**config.mk**
```make
export PLATFORM = ihp-sg13g2
export DESIGN_NAME = prbs_checker_s
export DESIGN_NICKNAME = d
export VERILOG_FILES = /design/src/rtl/lfsr_pkg.sv /design/src/rtl/prbs_checker_s.sv
export SDC_FILE = /design/constraint.sdc
export NUM_CORES = 1
export LEC_CHECK = 0
export BUFFER_PORTS_ARGS = -buffer_cell sg13g2_buf_2
export CORE_MARGIN = 20
export CORE_UTILIZATION = 35
export CTS_BUF_LIST = sg13g2_buf_4
export CTS_CLUSTER_DIAMETER = 40
export DETAILED_ROUTE_END_ITERATION = 7
export GPL_TIMING_DRIVEN = 1
export PLACE_DENSITY = 0.59
export SYNTH_ARGS = -nofsm -noshare
export SYNTH_HDL_FRONTEND = slang
export SYNTH_SLANG_ARGS = --single-unit
export TNS_END_PERCENT = 100
```
**constraint.sdc**
```tcl
create_clock -name clk -period 1.9 [get_ports clk]
set_input_delay 0.19 -clock clk [delete_from_list [all_inputs] [get_ports clk]]
set_output_delay 0.19 -clock clk [all_outputs]
set_load 0.03 [all_outputs]
```
**src/rtl/lfsr_pkg.sv**
```systemverilog
// lfsr_pkg: PRBS checker state type, common Fibonacci polynomials and the shared prediction helper
package lfsr_pkg;
  typedef enum logic [1:0] {SEED, CHECK, LOCKED} prbs_state_e;
  localparam logic [6:0]  PRBS7_TAPS  = 7'h60;
  localparam logic [14:0] PRBS15_TAPS = 15'h6000;
  localparam logic [15:0] PRBS16_TAPS = 16'hB400;
  localparam logic [30:0] PRBS31_TAPS = 31'h4800_0000;
  function automatic logic lfsr_fib_pred(input logic [63:0] lfsr, input logic [63:0] taps);
    return ^(lfsr & taps);
  endfunction
endpackage

```
**src/rtl/prbs_checker_s.sv**
```systemverilog
// prbs_checker_s: self-synchronising serial PRBS checker with lock detection and saturating error count
module prbs_checker_s
  import lfsr_pkg::*;
#(
  parameter int               WIDTH      = 16,
  parameter logic [WIDTH-1:0] TAPS       = PRBS16_TAPS,
  parameter int               LOCK_CNT   = 32,
  parameter int               ERR_THRESH = 8,
  parameter int               CNT_W      = 32
) (
  input  logic             clk,
  input  logic             rst,
  input  logic             clr_cnt,
  input  logic             din_vld,
  input  logic             din,
  output logic             locked,
  output logic             err_pulse,
  output logic [CNT_W-1:0] err_cnt
);
  localparam int SW = $clog2(WIDTH + 1);
  localparam int GW = $clog2(LOCK_CNT + 1);
  localparam int BW = $clog2(ERR_THRESH + 1);
  prbs_state_e      r_state, w_next;
  logic [WIDTH-1:0] r_lfsr;
  logic [SW-1:0]    r_seed_cnt;
  logic [GW-1:0]    r_good_cnt;
  logic [BW-1:0]    r_bad_run;
  logic             r_err_pulse;
  logic [CNT_W-1:0] r_err_cnt;
  logic             w_pred, w_match, w_good, w_seed_done, w_lock_done, w_err, w_drop, w_locked;
  assign w_pred      = lfsr_fib_pred(64'(r_lfsr), 64'(TAPS));
  assign w_match     = din == w_pred;
  assign w_good      = w_match && r_lfsr != '0;
  assign w_seed_done = r_seed_cnt == SW'(WIDTH - 1);
  assign w_lock_done = w_good && r_good_cnt == GW'(LOCK_CNT - 1);
  assign w_err       = din_vld && r_state == LOCKED && !w_match;
  assign w_drop      = w_err && r_bad_run == BW'(ERR_THRESH - 1);
  // state register
  always_ff @(posedge clk)
    r_state <= rst ? SEED : w_next;
  // next state: only valid beats move the FSM; a burst of errors forces a resync
  always_comb begin
    w_next = r_state;
    if (din_vld)
      case (r_state)
        SEED:    w_next = w_seed_done ? CHECK : SEED;
        CHECK:   w_next = w_lock_done ? LOCKED : CHECK;
        LOCKED:  w_next = w_drop ? SEED : LOCKED;
        default: w_next = SEED;
      endcase
  end
  // outputs decoded from the registered state
  always_comb
    w_locked = r_state == LOCKED;
  // datapath: the register absorbs din until locked, then free-runs so single errors do not propagate
  always_ff @(posedge clk)
    if (rst) begin
      r_lfsr      <= '0;
      r_seed_cnt  <= '0;
      r_good_cnt  <= '0;
      r_bad_run   <= '0;
      r_err_pulse <= 1'b0;
      r_err_cnt   <= '0;
    end else begin
      r_err_pulse <= w_err;
      if (clr_cnt) r_err_cnt <= '0;
      else if (w_err && r_err_cnt != '1) r_err_cnt <= r_err_cnt + 1'b1;
      if (din_vld) begin
        r_lfsr     <= {r_lfsr[WIDTH-2:0], r_state == LOCKED ? w_pred : din};
        r_seed_cnt <= r_state == SEED && !w_seed_done ? r_seed_cnt + 1'b1 : '0;
        r_good_cnt <= r_state == CHECK && w_good && !w_lock_done ? r_good_cnt + 1'b1 : '0;
        r_bad_run  <= r_state == LOCKED && !w_match && !w_drop ? r_bad_run + 1'b1 : '0;
      end
    end
  assign locked    = w_locked;
  assign err_pulse = r_err_pulse;
  assign err_cnt   = r_err_cnt;
endmodule
```
# After elaboration in Yosys (flattened, before gate mapping)
# Cells that the tools add are included.
# Widths: inputs -> output; s select.
[totals]
reg_bits = 66
inputBits = 5
out_inout_bits = 34
elab_cells = 45
[op_classes]
addsub = 4
n_eq_ne = 7
n_mux = 8
reduce_logical = 19
[ops]
columns = ["operator", "count"]
rows = [
  ["$reduce_xor 64->1", 1],
  ["$add 32x1->32 const B", 1],
  ["$ne 32x32->1 const B", 1],
  ["$reduce_bool 16->1", 1],
  ["$logic_and 1x1->1", 11],
  ["$add 6x1->6 const B", 1],
  ["$eq 6x5->1 const B", 1],
  ["$mux 6", 1],
  ["$pmux 2 s3", 1],
  ["$add 5x1->5 const B", 1],
  ["$eq 5x4->1 const B", 1],
  ["$mux 5", 1],
  ["$add 4x1->4 const B", 1],
  ["$eq 4x3->1 const B", 1],
  ["$logic_not 1->1", 4],
  ["$mux 2", 2],
  ["$mux 4", 1],
  ["$eq 2x1->1 const B", 1],
  ["$eq 2x2->1 const B", 1],
  ["$logic_not 2->1", 1],
  ["$mux 1", 2],
  ["$reduce_or 2->1", 1],
  ["$eq 1x1->1", 1],
]

# Longest topological paths before layout
[depth]
depth_word = 8
mapped_depth = 9
depth_no_buf = 6

# Least setup slack after synthesis
# OpenSTA, ideal clock, no wires.
[synth_timing]
path_kind = "register -> register"
from = "register r_err_cnt[2], in the netlist err_cnt[2]"
to = "register r_err_cnt[25], in the netlist err_cnt[25]"
setup_ns = 0.122
arrival_time_ns = 1.273
t_required_ns = 1.778
slack_ns = 0.505
stages_incl_launch_ff = 7
n_path_buf = 1
synth_period_minus_slack_ns = 1.395
path_cell_list = "dfrbpq_1 nand4_1 buf_4 nor4_2 nand3_1 nor3_1 mux2_1"
[synth_between]
elab_chain_len = 2
word_cells_on_any_way = 3
cone_classes = "add/sub (1); eq/ne (1); reduce/logical (1)"
[synth_rtl]
columns = ["item", "line", "source"]
rows = [
  ["from (decl)", "prbs_checker_s.sv:29", "logic [CNT_W-1:0] r_err_cnt;"],
  ["from (signal assigned)", "prbs_checker_s.sv:67", "else if (w_err && r_err_cnt != '1) r_err_cnt <= r_err_cnt + 1'b1;"],
  ["branches (longest 2 deep; another with $add 32x1->32)", "--", ""],
]
# Parallel ways; which one is timed is not known.
# A chain may end at the register's enable or synchronous reset.

# Final worst setup path
# Same ends and word-level chain as after synthesis.

==> results.txt <==
outcome - complete, but fails checks
failing checks - fanout limit
Arrival @ worst endpoint - 1.77 ns
Comb pwr share - 0.028
Synth area leaders - dfrbpq_1 48%, mux2_1 7.3%, nand2_1 5.1%
DR WL Metal4 - 165 um
Num Clock Sinks - 66
P_sw - 0.411 mW
footprint of the multi-input gates - 3100 sq um
crit share post-route - 0.846
Synth warnings - 1
Buf/Inv on CP - 0
dpl ws - 0.316 ns
first-pass GRT wire length - 18,500 um
cts hold-fix bufs - 0
Max Cap Viol - 0
Final min period - 1.61 ns
placed cells - 521
Max VDD drop - 3320 uV
TritonCTS buffer count - 17
RSZ-0062 raised after global routing - false
Internal Pwr Total - 2.25 mW
Critical Path Slowest Stage Cell - nor4_2
Reg area - 3230 sq um
Hold WC Path Type - input port to register
WP data required - 2.07 ns
Detail Route Antenna Nets - 0
final core utilization - 0.426
Post-Layout Cell Count - 552
synthesized cell area - 6680 sq um
delay-heaviest family, CP - simple AND/OR/NAND/NOR gates
crit path capture type - register
Power per Cell Area - 342 nW/um^2
nets - 545
Avg Cell Area, Syn - 15.9 sq um
Vias/cell - 5.57
slack of the critical path - 0.292 ns
Detailed Routing Iterations Pass 1 - 4
via count - 3,076
row count - 35
hold path cells - 4
setup violators final - 0
Slew Limit Fails - 0
Yosys top cell area share - 0.484
vias in the first global route - 3,019
Metal2 Wirelength - 6300 um
CTS tree - done
Syn Inst Count - 421
most frequent cells in the layout - 66 x dfrbpq_1, 66 x tiehi, 47 x nand2_1
maximum clock frequency - 0.622 GHz
number of max-fanout violations in the final report - 1
die area - 31,700 sq um
Final Hold Viols - 0
area post-placement - 7450 sq um
worst clock skew - 0.00606 ns
Setup CP Type - register to register
final wirelength - 11,400 um
CTS H-Tree Depth - 4
Wirelength per Cell - 20.7 um
pin count of the biggest net entering global routing - 17
Worst setup SP type - register
actual slew at the worst max-slew pin - 0.358 ns
grt total ovfl - 0
Chip Width - 178 um
area delta synth->final - 16.3%
CP Max Fanout - 6
detailed router's first-iteration violation count - 115
CTS resizes - 0
Yosys reg bits - 66
GPL Wtd Cong - 0.453
Rel. slew slack - 0.857
clock network power share - 0.263
Crit. path cell count - 5
CTS max path bufs - 2
Clock Latency Late Sink - 0.28 ns
sequential share of the synthesized area - 0.484
Post-Layout Inst Area - 7770 sq um
P_leak - 669 nW
Setup Buffers After CTS - 0
n_diodes - 0
WL Metal3 - 4970 um
FF-to-FF path depth - 5
Starting Density - 0.367
cell breakdown of the critical path - nand4_1 > nor4_2 > nand3_1 > nor3_1 > mux2_1
slowest stage delay, CP - 0.36 ns
TNS Setup - 0 ns
Post-DP HPWL - 8790 um
fraction of final layout cells sized beyond drive strength 1 - 0.109
# port buffers - 38
area leader, netlist - dfrbpq_1
count of cell types in the netlist - 33
CTS Root Cell - buf_4
Core ar. - 18,200 sq um
Sw Share - 0.155
fillcell total - 1,178
Tot GR Track Use - 0.0510
I/O Pins - 39
DIE HEIGHT - 178 um
Worst-path clk slew - 0.04 ns
initial antenna violation count - 0
Tapcells - 0
Seq pwr share - 0.709
# DRC - 0
-- kinds of logic after synthesis --
kind of cell | share of synthesized area
AO/OA/AOI/OAI | 0.0736
AND/OR/NAND/NOR | 0.294
other | 0.00109
flip-flops | 0.484
buffers and inverters | 0.0505
multiplexers | 0.0733
XOR/XNOR | 0.0239
-- layer usage --
| layer | vias up | track usage | share of wire |
|---|---|---|---|
| Metal1 | 1698 | - | - |
| Metal2 | 1348 | 0.132 | 0.55 |
| Metal3 | 30 | 0.0783 | 0.43 |
| Metal4 | 0 | 0 | 0.014 |
| Metal5 | - | 0 | 0 |
-- synthesized netlist by cell type --
library cell and count:
nand4_1 25, or4_2 1, and3_1 4, nor2_2 1, a22oi_1 3, inv_1 17, nand3b_1 5, nand2b_1 2
buf_2 11, nor2b_1 3, nor4_2 1, xnor2_1 7, or3_1 3, or2_1 3, a21oi_1 34, a221oi_1 1
o21ai_1 15, and2_1 23, or4_1 1, nand2_1 47, nor3_1 20, mux2_1 27, nor4_1 9, tiehi 1
nor2_1 43, and4_1 5, buf_4 1, dfrbpq_1 66, nand3_1 18, nand2_2 1, xor2_1 4, or3_2 1
buf_1 18
-- path summary, 6_finish.rpt --
path / from / endpoint / slack, ns
hold reg to reg: r_bad_run[3] / r_bad_run[3] / 0.27
setup reg to reg: err_cnt[2] / err_cnt[25] / 0.29
hold / removal: din_vld / r_good_cnt[2] / 0.20
setup / recovery: err_cnt[2] / err_cnt[25] / 0.29
-- tightest hold or removal path: stages --
cell and delay (ns):
buf_2 0.09, nand3_1 0.06, xor2_1 0.08, nor3_1 0.04
-- sequential cells by signal, indices dropped and copies added, names as in the netlist --
register / count
err_cnt: 32
err_pulse: 1
r_bad_run: 4
r_good_cnt: 6
r_lfsr: 16
r_seed_cnt: 5
r_state: 2
-- through the flow --
step | hold slack (ns) | power [mW]
final | 0.205 | 2.66
after global routing | 0.185 | 2.77
after CTS | 0.186 | 2.69
after detailed placement | 0.269 | 1.98
after global placement | 0.264 | 1.98
after floorplan | 0.255 | 1.96
-- power groups by stage --
| stage | Combinational, mW | Clock (mW) | Sequential, mW |
|---|---|---|---|
| finish | 0.0749 | 0.699 | 1.88 |
| global route | 0.0868 | 0.801 | 1.88 |
| CTS | 0.0742 | 0.729 | 1.88 |
| detailed placement | 0.0740 | 0 | 1.91 |
| global placement | 0.0732 | 0 | 1.91 |
| floorplan | 0.0549 | 0 | 1.91 |
-- cell type report --
cell class	instances	share of cell area
Clock inverter	14	0.00980
Tie cell	66	0.0616
Timing Repair Buffer	65	0.0696
Inverter	17	0.0119
Sequential cell	66	0.416
Clock buffer	17	0.0317
Multi-Input combinational cell	307	0.399
Power figures use the tool's default switching activity.
